File: src/rtl/mantenimiento_arbiter.sv
// Round-robin arbiter in front of mantenimiento_fsm: grants one requester at a time,
// drives mant_on during service and watches for completion or timeout.
module mantenimiento_arbiter #(
    parameter int N               = 4,
    parameter int MAX_CYCLES      = 200,
    parameter int COOLDOWN_CYCLES = 3
) (
    input  logic         clk,
    input  logic         reset,
    input  logic [N-1:0] req,
    input  logic         mant_terminado,
    input  logic         clear_error,
    output logic         mant_on,
    output logic [N-1:0] grant,
    output logic [N-1:0] done,
    output logic         busy,
    output logic         error,
    output logic [2:0]   error_id,
    output logic [7:0]   service_count
);
    localparam int CNT_MAX = (MAX_CYCLES > COOLDOWN_CYCLES) ? MAX_CYCLES : COOLDOWN_CYCLES;
    localparam int TW      = $clog2(CNT_MAX + 1);
    localparam logic [TW-1:0] TIMEOUT_LAST = TW'(MAX_CYCLES - 1);
    localparam logic [TW-1:0] COOL_LAST    = TW'(COOLDOWN_CYCLES - 1);

    typedef enum logic [2:0] {
        S_IDLE,
        S_GRANT,
        S_SERVICE,
        S_DONE,
        S_COOLDOWN,
        S_ERROR
    } state_t;

    state_t         state, state_n;
    logic [TW-1:0]  timer, timer_n;
    logic [2:0]     rr_ptr, rr_ptr_n;
    logic [2:0]     owner, owner_n;
    logic [N-1:0]   grant_n, done_n;
    logic [2:0]     error_id_n;
    logic [7:0]     count_n;

    logic [2*N-1:0] req_dbl;
    logic [2*N-1:0] req_sh;
    logic [N-1:0]   req_rot;
    logic           pick_found;
    logic [2:0]     pick_rel;
    logic [3:0]     pick_sum;
    logic [2:0]     pick_idx;
    logic [N-1:0]   pick_onehot;

    function automatic logic [2:0] wrap_inc(input logic [2:0] idx);
        return (idx == 3'(N - 1)) ? 3'd0 : idx + 3'd1;
    endfunction

    function automatic logic [7:0] sat_inc(input logic [7:0] cnt);
        return (cnt == 8'hFF) ? cnt : cnt + 8'd1;
    endfunction

    // Rotate requests so rr_ptr lands on bit 0; the lowest set bit is then the winner.
    assign req_dbl = {req, req};
    assign req_sh  = req_dbl >> rr_ptr;
    assign req_rot = req_sh[N-1:0];

    always_comb begin
        pick_found = 1'b0;
        pick_rel   = 3'd0;
        for (int i = N - 1; i >= 0; i--) begin
            if (req_rot[i]) begin
                pick_found = 1'b1;
                pick_rel   = 3'(i);
            end
        end
    end

    assign pick_sum    = {1'b0, rr_ptr} + {1'b0, pick_rel};
    assign pick_idx    = (pick_sum >= 4'(N)) ? 3'(pick_sum - 4'(N)) : pick_sum[2:0];
    assign pick_onehot = {{(N-1){1'b0}}, 1'b1} << pick_idx;

    always_comb begin
        state_n    = state;
        timer_n    = timer;
        rr_ptr_n   = rr_ptr;
        owner_n    = owner;
        grant_n    = grant;
        done_n     = '0;
        error_id_n = error_id;
        count_n    = service_count;
        case (state)
            S_IDLE: begin
                if (pick_found) begin
                    state_n = S_GRANT;
                    owner_n = pick_idx;
                    grant_n = pick_onehot;
                    timer_n = '0;
                end
            end
            S_GRANT: begin
                timer_n = '0;
                state_n = S_SERVICE;
            end
            S_SERVICE: begin
                // Completion wins over a timeout landing on the same cycle.
                if (mant_terminado) begin
                    state_n  = S_DONE;
                    done_n   = grant;
                    count_n  = sat_inc(service_count);
                    rr_ptr_n = wrap_inc(owner);
                end else if (timer == TIMEOUT_LAST) begin
                    state_n    = S_ERROR;
                    error_id_n = owner;
                    grant_n    = '0;
                end else begin
                    timer_n = timer + 1'b1;
                end
            end
            S_DONE: begin
                grant_n = '0;
                timer_n = '0;
                state_n = (COOLDOWN_CYCLES == 0) ? S_IDLE : S_COOLDOWN;
            end
            S_COOLDOWN: begin
                if (timer == COOL_LAST) begin
                    state_n = S_IDLE;
                end else begin
                    timer_n = timer + 1'b1;
                end
            end
            S_ERROR: begin
                if (clear_error) begin
                    rr_ptr_n = wrap_inc(error_id);
                    state_n  = S_IDLE;
                end
            end
            default: begin
                state_n = S_IDLE;
                grant_n = '0;
            end
        endcase
    end

    // Outputs are registered from the next-state decode so they align with the state register.
    always_ff @(posedge clk) begin
        if (!reset) begin
            state         <= S_IDLE;
            timer         <= '0;
            rr_ptr        <= 3'd0;
            owner         <= 3'd0;
            mant_on       <= 1'b0;
            grant         <= '0;
            done          <= '0;
            busy          <= 1'b0;
            error         <= 1'b0;
            error_id      <= 3'd0;
            service_count <= 8'd0;
        end else begin
            state         <= state_n;
            timer         <= timer_n;
            rr_ptr        <= rr_ptr_n;
            owner         <= owner_n;
            mant_on       <= (state_n == S_SERVICE);
            grant         <= grant_n;
            done          <= done_n;
            busy          <= (state_n != S_IDLE);
            error         <= (state_n == S_ERROR);
            error_id      <= error_id_n;
            service_count <= count_n;
        end
    end

endmodule

File: config.mk
export PLATFORM = asap7
export DESIGN_NAME = mantenimiento_arbiter
export DESIGN_NICKNAME = d
export VERILOG_FILES = /design/src/rtl/mantenimiento_arbiter.sv
export SDC_FILE = /design/constraint.sdc
export NUM_CORES = 1
export LEC_CHECK = 0
export BUFFER_PORTS_ARGS = -buffer_cell BUFx2_ASAP7_75t_R
export CAP_MARGIN = 10
export CORE_ASPECT_RATIO = 0.6
export CORE_MARGIN = 0.75
export CORE_UTILIZATION = 40
export CORNER = BC
export CTS_BUF_LIST = BUFx16f_ASAP7_75t_R
export DETAILED_ROUTE_END_ITERATION = 10
export PLACE_DENSITY = 0.66
export SLEW_MARGIN = 20
export SYNTH_ARGS = -nofsm -noshare
export SYNTH_HDL_FRONTEND = slang
export SYNTH_SLANG_ARGS = --single-unit
File: constraint.sdc
# times in ps, capacitances in fF
create_clock -name clk -period 520 [get_ports clk]
set_input_delay 130 -clock clk [delete_from_list [all_inputs] [get_ports clk]]
set_output_delay 130 -clock clk [all_outputs]
set_load 10 [all_outputs]
==> metrics.cfg, run 1 <==
[logic_synthesis]
yosysTopAreaCellShare=0.348
yosysUniqueCellTypes=36
synth_cells=244
synth_area_leaders=DFFHQNx1 35%, INVx1 5.7%, AND3x1 5.5%
async_flop_share=0
synth_fp_nets=252
syn_area_per_cell_um2=0.124
synth_seq_cells=36
synth_seq_area_share=0.348
synth_ff_type=DFFHQNx1
yosysTopAreaCell=DFFHQNx1
synth_common_cells=39 x INVx1, 36 x DFFHQNx1, 19 x AND3x1, 17 x NAND2x1, 17 x OR3x1
synth_area_um2=30.2
yosysMostFrequentCell=INVx1
yosys_warnings=1

[floorplanning]
fp.dieH_um=8.23
ioPinCount=30
initial_utilization=0.417
die_w_um=12.7
rows=24
core_um2=72.4
dieArea_um2=105

[clocking]
numCtsBuffers=5
clk_pin_slew_worst_paths_ps=8
clock_path_buffers=2
clkLatencyLatePin_ps=32
cts-root-buf=BUFx16f
htreeDepth=2
ctsResizeCount=0
postCtsSetupBuffers=0
cts.hold.buffers_added=0
cts_tree=done
clkSinkCount=36

[layout]
fin_cells=315
drive_above_1_share=0.307
finalNetCount=274
fin_area_um2=34.2
areaGrowthSynthToFinish_pct=13.3
diodes=0
final_util=0.472

[timing]
setup_viol=0
tns_ps=0
worstMarginPinSlew_ps=78.5
finalCriticalPeriod_ps=278
skew_ps=2.44
rsz0062_at_grt=no
finalHoldViolations=0
min_period_over_period=0.534
max_freq_ghz=3.60
relSlewSlack=0.755
drv_slew=0

[critical_path]
critPathTopFamily=buffers and inverters
crit_fanout=26
crit_path_end_kind=register
critical-path-slowest-cell=AOI221x1
r2r_end=timer[2]$_SDFFE_PN0P_
timing.rr.start=timer[0]$_SDFFE_PN0P_
path_cells=BUFx2 > INVx2 > AOI221x1 > NAND2x1 > OR5x1 > OAI21x1
r2r_cells=5
worstSetupPathType=in2reg
critPathMaxStageDelay_ps=41
cp.required_ps=539
crit_buf_inv=2
crit_path_start_kind=input port
worstPathArrival_ps=297
ff2ff_setup_slack_ps=294

[grt]
grt_max_degree=27
grt_pass1_wl_um=897
track_usage=0.0664
grt_pass1_vias=1995
grt_overflow_total=0

[place]
placed_cells=307
port_buffers=28
dpl-instance-area_um2=32.4
gp_congestion=0.574
dp_hpwl_um=407

[routing]
drc=0
vias=2193
wl_per_cell_um=1.73
routed_via_density=6.96
wl_um=544
drt-initial-drc-count=59
ant_nets=0
drtPass1Iterations=3

[worst_hold_path]
min-delay-start=service_count[0]$_SDFFE_PN0P_
hp-class=reg2reg
whs_path_depth=1
hold_end=service_count[0]$_SDFFE_PN0P_

[pwr]
p_sw_frac=0.316
leakage_nw=21.4
pwr-share-seq=0.366
p_sw_mw=0.115
combPwrFrac=0.263
p_clk_frac=0.371
finalPower_mw=0.364
internal_power_mw=0.249
powerDensity_nw_per_um2=10600
ir_drop_v=0.00529

[status]
status=finished clean

[run]
maxCapViolCount=0

==> power by group through the flow <==
stage          Clock (mW)  Sequential [mW]  Combinational (mW)
2_1_floorplan           0            0.128              0.0948
3_3_place_gp            0            0.136              0.0953
3_5_place_dp            0            0.135              0.0952
4_1_cts             0.136            0.133              0.0957
5_1_grt             0.140            0.134              0.0999
6_report            0.135            0.133              0.0958
==> worst register-to-register path, stage by stage, from the launching register on <==
cell and delay (ps):
DFFHQNx1 54, NOR3x1 20, AND4x1 45, AOI211x1 51, AND5x1 35, AO21x2 18
==> logic make-up after synthesis <==
group | after synthesis | share of synthesized area
simple gates | 91 | 0.283
other cells | 1 | 0.00145
buf+inv | 54 | 0.100
flops | 36 | 0.348
xor+xnor | 3 | 0.0159
compound gates | 59 | 0.252
==> placed cells by master (no fill, tap or decap), drive strengths merged, types with 6 or more instances in the layout <==
master and n:
INV 44, DFFHQN 36, BUF 33, AND3 19
OR3 17, NAND2 17, AND2 12, OA21 11
OA211 10, AO21 9, OR4 6, OAI21 6
==> layer usage <==
layer / vias to the layer above / routed length (um) / track usage
M1: 895 / - / -
M2: 1161 / 281 / 0.185
M3: 117 / 199 / 0.0995
M4: 18 / 51 / 0.0254
M5: 2 / 10 / 0.0165
M6: 0 / 0 / 0
M7: - / 0 / 0
==> metrics by stage <==
step	hold WS, ps	setup slack [ps]
floorplan	39.0	237
global route	41.9	233
finish	40.6	242
CTS	40.9	242
global placement	40.3	214
detailed placement	40.6	211
==> cell type report <==
type,instances,area (um^2)
fill,355,38.2
clock inverter,3,0.175
clock buffer,5,1.60
tap,48,1.40
inverter,41,1.82
sequential,36,10.5
multi-input combinational,153,16.6
tie,1,0.0437
timing repair buffer,28,2.04
==> worst max path at each step <==
stage / from / end / slack [ps] / cells after the start
2_1_floorplan: req[0] / timer[7]$_SDFFE_PN0P_ / 237 / 6
3_3_place_gp: reset / timer[7]$_SDFFE_PN0P_ / 214 / 6
3_5_place_dp: reset / timer[7]$_SDFFE_PN0P_ / 211 / 6
4_1_cts: reset / timer[7]$_SDFFE_PN0P_ / 242 / 6
5_1_grt: reset / timer[7]$_SDFFE_PN0P_ / 233 / 6
6_report: reset / timer[7]$_SDFFE_PN0P_ / 242 / 6
==> sequential cells by signal, summed over array words and instances (netlist names) <==
register and count:
done 4, owner 2, timer 8, service_count 8
busy 1, mant_on 1, grant 4, error 1
state 3, error_id 2, rr_ptr 2
No activity file was read; power rests on OpenSTA's default activity.
==> run 2: changes to the inputs <==
Settings changed: ABC_AREA from default to 1, PLACE_DENSITY 0.66 to 0.68.
Clock period 520 ps to 220 ps, I/O delays scaled along.
==> run 2 against run 1 <==
Sequential share of layout area decreased by 7.0 points. Register-to-register slack lost 290 ps. Cell area increased by 30%. Routed wire length increased by 17%. Synthesized area rose by 18%. Utilization increased by 4.8 points. Die area up 15%. Critical endpoint unchanged. Largest power group is now combinational logic. Largest cell class unchanged.
==> metrics.cfg, run 2 <==
[status]
status=finished clean  ; unchanged

[worst_hold_path]
hp-class=reg2reg  ; unchanged
hold_end=error_id[0]$_SDFFE_PN0P_  ; was service_count[0]$_SDFFE_PN0P_
whs_path_depth=1  ; unchanged
min-delay-start=error_id[0]$_SDFFE_PN0P_  ; was service_count[0]$_SDFFE_PN0P_

[layout]
fin_cells=417  ; was 315
multi_input_area_um2=21.8  ; was 16.6 um^2
final_util=0.520  ; was 0.472
finalNetCount=372  ; was 274
regArea_um2=10.5  ; about the same
areaGrowthSynthToFinish_pct=25.0  ; was 13.3%
diodes=0  ; unchanged
final_common_cell=INVx1  ; unchanged
layout_common_cells=43 x INVx1, 35 x DFFHQNx1, 34 x AOI21x1  ; was 40 x INVx1, 36 x DFFHQNx1, 28 x BUFx2
fillers=421  ; was 355
drive_above_1_share=0.348  ; was 0.307
reg_top3=service_count x8, timer x8  ; unchanged

[timing]
finalHoldViolations=0  ; unchanged
drv_slew=0  ; unchanged
skew_ps=2.24  ; was 2.44 ps
min_period_over_period=0.986
max_freq_ghz=4.61
hold_slack_ps=40.7  ; was 40.6 ps
worstMarginPinSlew_ps=100  ; was 78.5 ps
setup_viol=0  ; unchanged
rsz0062_at_grt=yes  ; was no
relSlewSlack=0.687  ; was 0.755
finalCriticalPeriod_ps=217
fin_ws_ps=3.12  ; was 242 ps

[grt]
grt_max_degree=18  ; was 27
grt_pass1_wl_mm=1.04  ; was 897 um
grt_pass1_vias=2385  ; was 1995
track_usage=0.0685  ; was 0.0664
grt_overflow_total=0  ; unchanged

[critical_path]
r2r_cells=11  ; was 5
cp.required_ps=245  ; was 539 ps
crit_fanout=6  ; was 26
worstSetupPathType=reg2reg  ; was in2reg
r2r_end=timer[7]$_SDFFE_PN0P_  ; was timer[2]$_SDFFE_PN0P_
ff2ff_setup_slack_ps=3  ; was 294 ps
crit_path_start_kind=register  ; was input port
worstPathArrival_ps=242  ; was 297 ps
crit_path_end_kind=register  ; unchanged
timing.rr.start=rr_ptr[0]$_SDFFE_PN0P_  ; was timer[0]$_SDFFE_PN0P_

[clocking]
numCtsBuffers=5  ; unchanged
cts.hold.buffers_added=0  ; unchanged
cts-root-buf=BUFx16f  ; unchanged
clkLatencyLatePin_ps=32  ; about the same
cts_tree=done  ; unchanged
clock_path_buffers=2  ; unchanged
htreeDepth=2  ; unchanged
clkSinkCount=36  ; unchanged
clk_pin_slew_worst_paths_ps=8  ; about the same

[logic_synthesis]
syn_area_per_cell_um2=0.119  ; was 0.124 um^2
synth_seq_cells=36  ; unchanged
yosysMostFrequentCell=INVx1  ; unchanged
synth_common_cells=43 x INVx1, 36 x DFFHQNx1, 34 x AOI21x1, 31 x NAND2x1, 29 x NOR2x1  ; was 39 x INVx1, 36 x DFFHQNx1, 19 x AND3x1, 17 x NAND2x1, 17 x OR3x1
synth_ff_type=DFFHQNx1  ; unchanged
yosys_warnings=1  ; unchanged
yosysUniqueCellTypes=30  ; was 36
synth_fp_nets=306  ; was 252
synth_area_leaders=DFFHQNx1 30%, AOI21x1 11%, NAND2x1 7.6%  ; was DFFHQNx1 35%, INVx1 5.7%, AND3x1 5.5%
synth_cells=298  ; was 244
async_flop_share=0  ; unchanged
yosysTopAreaCell=DFFHQNx1  ; unchanged
synth_area_um2=35.5  ; was 30.2 um^2
yosysTopAreaCellShare=0.296  ; was 0.348
synth_seq_area_share=0.296  ; was 0.348

[routing]
wl_per_cell_um=1.53  ; was 1.73 um
routed_via_density=6.11  ; was 6.96
drtPass1Iterations=2  ; was 3
vias=2549  ; was 2193
ant_nets=0  ; unchanged
wl_um=636  ; was 544 um
drt-initial-drc-count=33  ; was 59
drc=0  ; unchanged

[pwr]
powerDensity_nw_per_um2=35800  ; was 10600 nW/um^2
leakage_nw=30.3  ; was 21.4 nW
ir_drop_v=0.00700  ; was 0.00529 V
finalPower_mw=1.59  ; was 0.364 mW

[floorplanning]
rows=26  ; was 24
die_w_um=13.7  ; was 12.7 um
initial_utilization=0.416  ; was 0.417
core_um2=85.3  ; was 72.4 um^2
fp.dieH_um=8.80  ; was 8.23 um
dieArea_um2=120  ; was 105 um^2
ioPinCount=30  ; unchanged

[place]
pre_cts_slack_ps=-3.12  ; was 211 ps
gp_congestion=0.578  ; was 0.574
dp_hpwl_um=498  ; was 407 um
port_buffers=28  ; unchanged
placed_cells=405  ; was 307

[run]
maxCapViolCount=0  ; unchanged

[run 2: cell types whose count changed after synthesis, sizes merged, moves of 9 or more]
cell   change
INV       +11
OAI21     +13
NOR2      +29
NAND2     +18
NAND3     +10
XOR2       +9
AOI21     +30
OR3       -17
[run 2: logic make-up (layout without fill, tap and decap cells)]
group | count (synthesis) | count (layout) | synth area share
AND/OR/NAND/NOR | 115 | 115 | 0.329
buffers and inverters | 60 | 127 | 0.0920
flip-flops | 36 | 36 | 0.296
other | 1 | 1 | 0.00123
AO/OA/AOI/OAI | 76 | 76 | 0.237
XOR/XNOR | 10 | 10 | 0.0452
[run 2: final cells by class]
cell class / instances / area share
multi-input cells: 201 / 0.492
flip-flops and latches: 36 / 0.237
repair buffers: 67 / 0.133
inverters: 52 / 0.0568
clock buffers: 6 / 0.0434
well taps: 52 / 0.0342
clock inverters: 2 / 0.00230
tie cells: 1 / 0.000986
[run 2: worst max path at each step]
| stage | start | to | slack (ps) |
|---|---|---|---|
| final | rr_ptr[0]$_SDFFE_PN0P_ | timer[7]$_SDFFE_PN0P_ | 3 |
| after detailed placement | req[0] | timer[7]$_SDFFE_PN0P_ | -3 |
| after CTS | rr_ptr[0]$_SDFFE_PN0P_ | grant[2]$_SDFFE_PN0P_ | 4 |
| after floorplan | service_count[0]$_SDFFE_PN0P_ | service_count[2]$_SDFFE_PN0P_ | 0.7 |
| after global placement | req[2] | mant_on$_SDFF_PN0_ | -2 |
| after global routing | rr_ptr[0]$_SDFFE_PN0P_ | timer[1]$_SDFFE_PN0P_ | -3 |
[run 2: what timing repair did]
action	CTS	global route
setup buffers	0	4
hold endpoints to repair	0	0
setup endpoints to repair	0	16
gates resized for setup	0	7
[run 2: per-layer routing]
metal | share of wire | up-vias | wire length (um) | track usage
M1 | - | 1078 | - | -
M2 | 0.50 | 1346 | 316 | 0.183
M3 | 0.39 | 109 | 250 | 0.108
M4 | 0.088 | 16 | 56 | 0.0267
M5 | 0.020 | 0 | 13 | 0.0187
M6 | 0 | 0 | 0 | 0
M7 | 0 | - | 0 | 0
[run 2: stage by stage]
stage	area [um^2]	setup TNS, ps
6_report	44.4	0
5_1_grt	44.4	-16.2
4_1_cts	43.8	0
3_5_place_dp	41.7	-10.2
3_3_place_gp	41.7	-4.49
2_1_floorplan	35.5	0
[run 2: power breakdown]
group | total, mW | leakage [nW] | switching, mW | internal (mW)
Sequential | 0.350 | 5.94 | 0.0264 | 0.324
Combinational | 0.876 | 22.4 | 0.523 | 0.353
Clock | 0.362 | 2.01 | 0.113 | 0.250
[run 2: worst max-delay path, stage by stage, from the launching register on]
cell      delay (ps)
DFFHQNx2          50
BUFx6f            21
NAND2x2           13
INVx2              9
OAI21x1           10
NAND2x1           14
NOR2x2            10
AND3x2            23
NOR2x2            19
BUFx3             19
NAND3x1            9
AOI21x1            9
==> run 3: changes to the inputs <==
Settings changed: CAP_MARGIN 10 to 20, PLACE_DENSITY 0.68 to 0.65.
==> run 3 against run 2 <==
Total power fell by 3.6%. Worst setup slack got worse by 0.65 ps. Count of clock-buffer cells in the layout is 1 lower. Clock skew is essentially flat. Critical path type unchanged. Critical endpoint is now timer[1]$_SDFFE_PN0P_. Clock power fell by 11%. Sequential share of layout area grew 0.30 points.
==> metrics.cfg, run 3 (same netlist as run 2, synthesis figures left out) <==
[status]
status=finished clean  ; unchanged

[critical_path]
path_cells=BUFx6f > NAND2x2 > INVx2 > OAI21x1 > NAND2x1 > NOR2x2 > AND3x2 > NOR2x2 > INVx5 > NAND2x1 > AOI21x1  ; was BUFx6f > NAND2x2 > INVx2 > OAI21x1 > NAND2x1 > NOR2x2 > AND3x2 > NOR2x2 > BUFx3 > NAND3x1 > AOI21x1
critical-path-slowest-cell=DFFHQNx2  ; unchanged
critPathTopFamily=simple AND/OR/NAND/NOR gates  ; unchanged
cp.required_ps=240  ; was 245 ps
critPathMaxStageDelay_ps=50  ; about the same
worstPathArrival_ps=237  ; was 242 ps
timing.rr.start=rr_ptr[0]$_SDFFE_PN0P_  ; unchanged
ff2ff_setup_slack_ps=2  ; was 3 ps
setup.worst_path.end=timer[1]$_SDFFE_PN0P_  ; was timer[7]$_SDFFE_PN0P_
crit_path_end_kind=register  ; unchanged
r2r_cells=11  ; unchanged
crit_path_start_kind=register  ; unchanged
path_depth=11  ; unchanged
setup.worst_path.start=rr_ptr[0]$_SDFFE_PN0P_  ; unchanged
worstSetupPathType=reg2reg  ; unchanged
crit_buf_inv=3  ; unchanged
r2r_end=timer[1]$_SDFFE_PN0P_  ; was timer[7]$_SDFFE_PN0P_
crit_fanout=7  ; was 6

[timing]
finalHoldViolations=0  ; unchanged
skew_ps=2.21  ; was 2.24 ps
relSlewSlack=0.720  ; was 0.687
fin_ws_ps=2.47  ; was 3.12 ps
tns_ps=0  ; unchanged
finalCriticalPeriod_ps=218  ; was 217 ps
min_period_over_period=0.989  ; was 0.986
setup_viol=0  ; unchanged
hold_slack_ps=40.3  ; was 40.7 ps
drv_slew=0  ; unchanged
rsz0062_at_grt=yes  ; unchanged
worstMarginPinSlew_ps=89.5  ; was 100 ps
max_freq_ghz=4.60  ; was 4.61 GHz

[grt]
grt_max_degree=18  ; unchanged
grt_pass1_wl_mm=1.02  ; was 1.04 mm
track_usage=0.0679  ; was 0.0685
grt_overflow_total=0  ; unchanged
grt_pass1_vias=2274  ; was 2385

[clocking]
clk_pin_slew_worst_paths_ps=8  ; about the same
cts.hold.buffers_added=0  ; unchanged
cts_tree=done  ; unchanged
clock_path_buffers=2  ; unchanged
htreeDepth=2  ; unchanged
cts-root-buf=BUFx16f  ; unchanged
numCtsBuffers=5  ; unchanged
clkLatencyLatePin_ps=32  ; about the same
clkSinkCount=36  ; unchanged

[floorplanning]
initial_utilization=0.416  ; unchanged
core_um2=85.3  ; unchanged
die_w_um=13.7  ; unchanged
ioPinCount=30  ; unchanged
dieArea_um2=120  ; unchanged
rows=26  ; unchanged
fp.dieH_um=8.80  ; unchanged

[routing]
drc=0  ; unchanged
drt-initial-drc-count=33  ; unchanged
routed_via_density=6.02  ; was 6.11
vias=2506  ; was 2549
wl_um=634  ; was 636 um
wl_per_cell_um=1.52  ; was 1.53 um
ant_nets=0  ; unchanged
drtPass1Iterations=4  ; was 2

[place]
pre_cts_slack_ps=-4.65  ; was -3.12 ps
port_buffers=28  ; unchanged
dpl-instance-area_um2=41.5  ; was 41.7 um^2
placed_cells=404  ; was 405
dp_hpwl_um=509  ; was 498 um
gp_congestion=0.575  ; was 0.578

[layout]
reg_top3=service_count x8, timer x8  ; unchanged
layout_common_cells=43 x INVx1, 35 x DFFHQNx1, 34 x AOI21x1, 34 x BUFx3, 30 x NAND2x1  ; was 43 x INVx1, 35 x DFFHQNx1, 34 x AOI21x1
fin_cells=416  ; was 417
final_common_cell=INVx1  ; unchanged
fin_area_um2=43.8  ; was 44.4 um^2
diodes=0  ; unchanged
final_util=0.514  ; was 0.520
fillers=486  ; was 421
finalNetCount=371  ; was 372
drive_above_1_share=0.346  ; was 0.348
areaGrowthSynthToFinish_pct=23.5  ; was 25.0%

[pwr]
p_sw_mw=0.655  ; was 0.662 mW
ir_drop_v=0.00717  ; was 0.00700 V
p_sw_frac=0.428  ; was 0.417
combPwrFrac=0.562  ; was 0.551
pwr-share-seq=0.229  ; was 0.220
internal_power_mw=0.877  ; was 0.927 mW
p_clk_frac=0.209  ; was 0.228
powerDensity_nw_per_um2=35000  ; was 35800 nW/um^2
finalPower_mw=1.53  ; was 1.59 mW
leakage_nw=29.7  ; was 30.3 nW

[run]
maxCapViolCount=0  ; unchanged

[worst_hold_path]
hp-class=reg2reg  ; unchanged

## run 3: worst min path at each step
stage / start / to / slack (ps) / cells past startpoint
after floorplan: error_id[0]$_SDFFE_PN0P_ / error_id[0]$_SDFFE_PN0P_ / 39 / 1
after global placement: error_id[0]$_SDFFE_PN0P_ / error_id[0]$_SDFFE_PN0P_ / 40 / 1
after detailed placement: error_id[0]$_SDFFE_PN0P_ / error_id[0]$_SDFFE_PN0P_ / 40 / 1
after CTS: error_id[0]$_SDFFE_PN0P_ / error_id[0]$_SDFFE_PN0P_ / 41 / 1
after global routing: error_id[0]$_SDFFE_PN0P_ / error_id[0]$_SDFFE_PN0P_ / 43 / 1
final: error_id[0]$_SDFFE_PN0P_ / error_id[0]$_SDFFE_PN0P_ / 40 / 1
## run 3: cell type report
| type | instances | area [um^2] | area share |
|---|---|---|---|
| Clock buffer | 5 | 1.60 | 0.0366 |
| Clock inverter | 3 | 0.175 | 0.00399 |
| Inverter | 52 | 2.51 | 0.0572 |
| Multi-Input combinational cell | 201 | 21.9 | 0.499 |
| Sequential cell | 36 | 10.5 | 0.240 |
| Tap cell | 52 | 1.52 | 0.0346 |
| Tie cell | 1 | 0.0437 | 0.000998 |
| Timing Repair Buffer | 66 | 5.60 | 0.128 |
## run 3: repair_timing
item                                    in CTS  in global routing
endpoints found under the setup margin       0                 15
gates resized for setup                      0                  7
setup buffers                                0                  3
## run 3: per-layer routing
metal	global-route usage	vias to the layer above	share of wire	wire (um)
M7	0	-	0	0
M4	0.0297	19	0.090	57
M1	-	1077	-	-
M2	0.186	1304	0.51	324
M3	0.101	106	0.38	240
M5	0.0172	0	0.017	11
M6	0	0	0	0
## run 3: power by group through the flow
| stage | clock (mW) | combinational (mW) | sequential, mW |
|---|---|---|---|
| floorplan | 0 | 0.634 | 0.361 |
| global placement | 0 | 0.834 | 0.355 |
| detailed placement | 0 | 0.836 | 0.355 |
| CTS | 0.324 | 0.839 | 0.350 |
| global route | 0.334 | 0.897 | 0.353 |
| finish | 0.321 | 0.860 | 0.351 |
## run 3: worst register-to-register path: stages, from the launching register on
cell and delay (ps):
DFFHQNx2 50, BUFx6f 21, NAND2x2 15, INVx2 9, OAI21x1 10, NAND2x1 14, NOR2x2 12, AND3x2 24
NOR2x2 18, INVx5 14, NAND2x1 10, AOI21x1 9
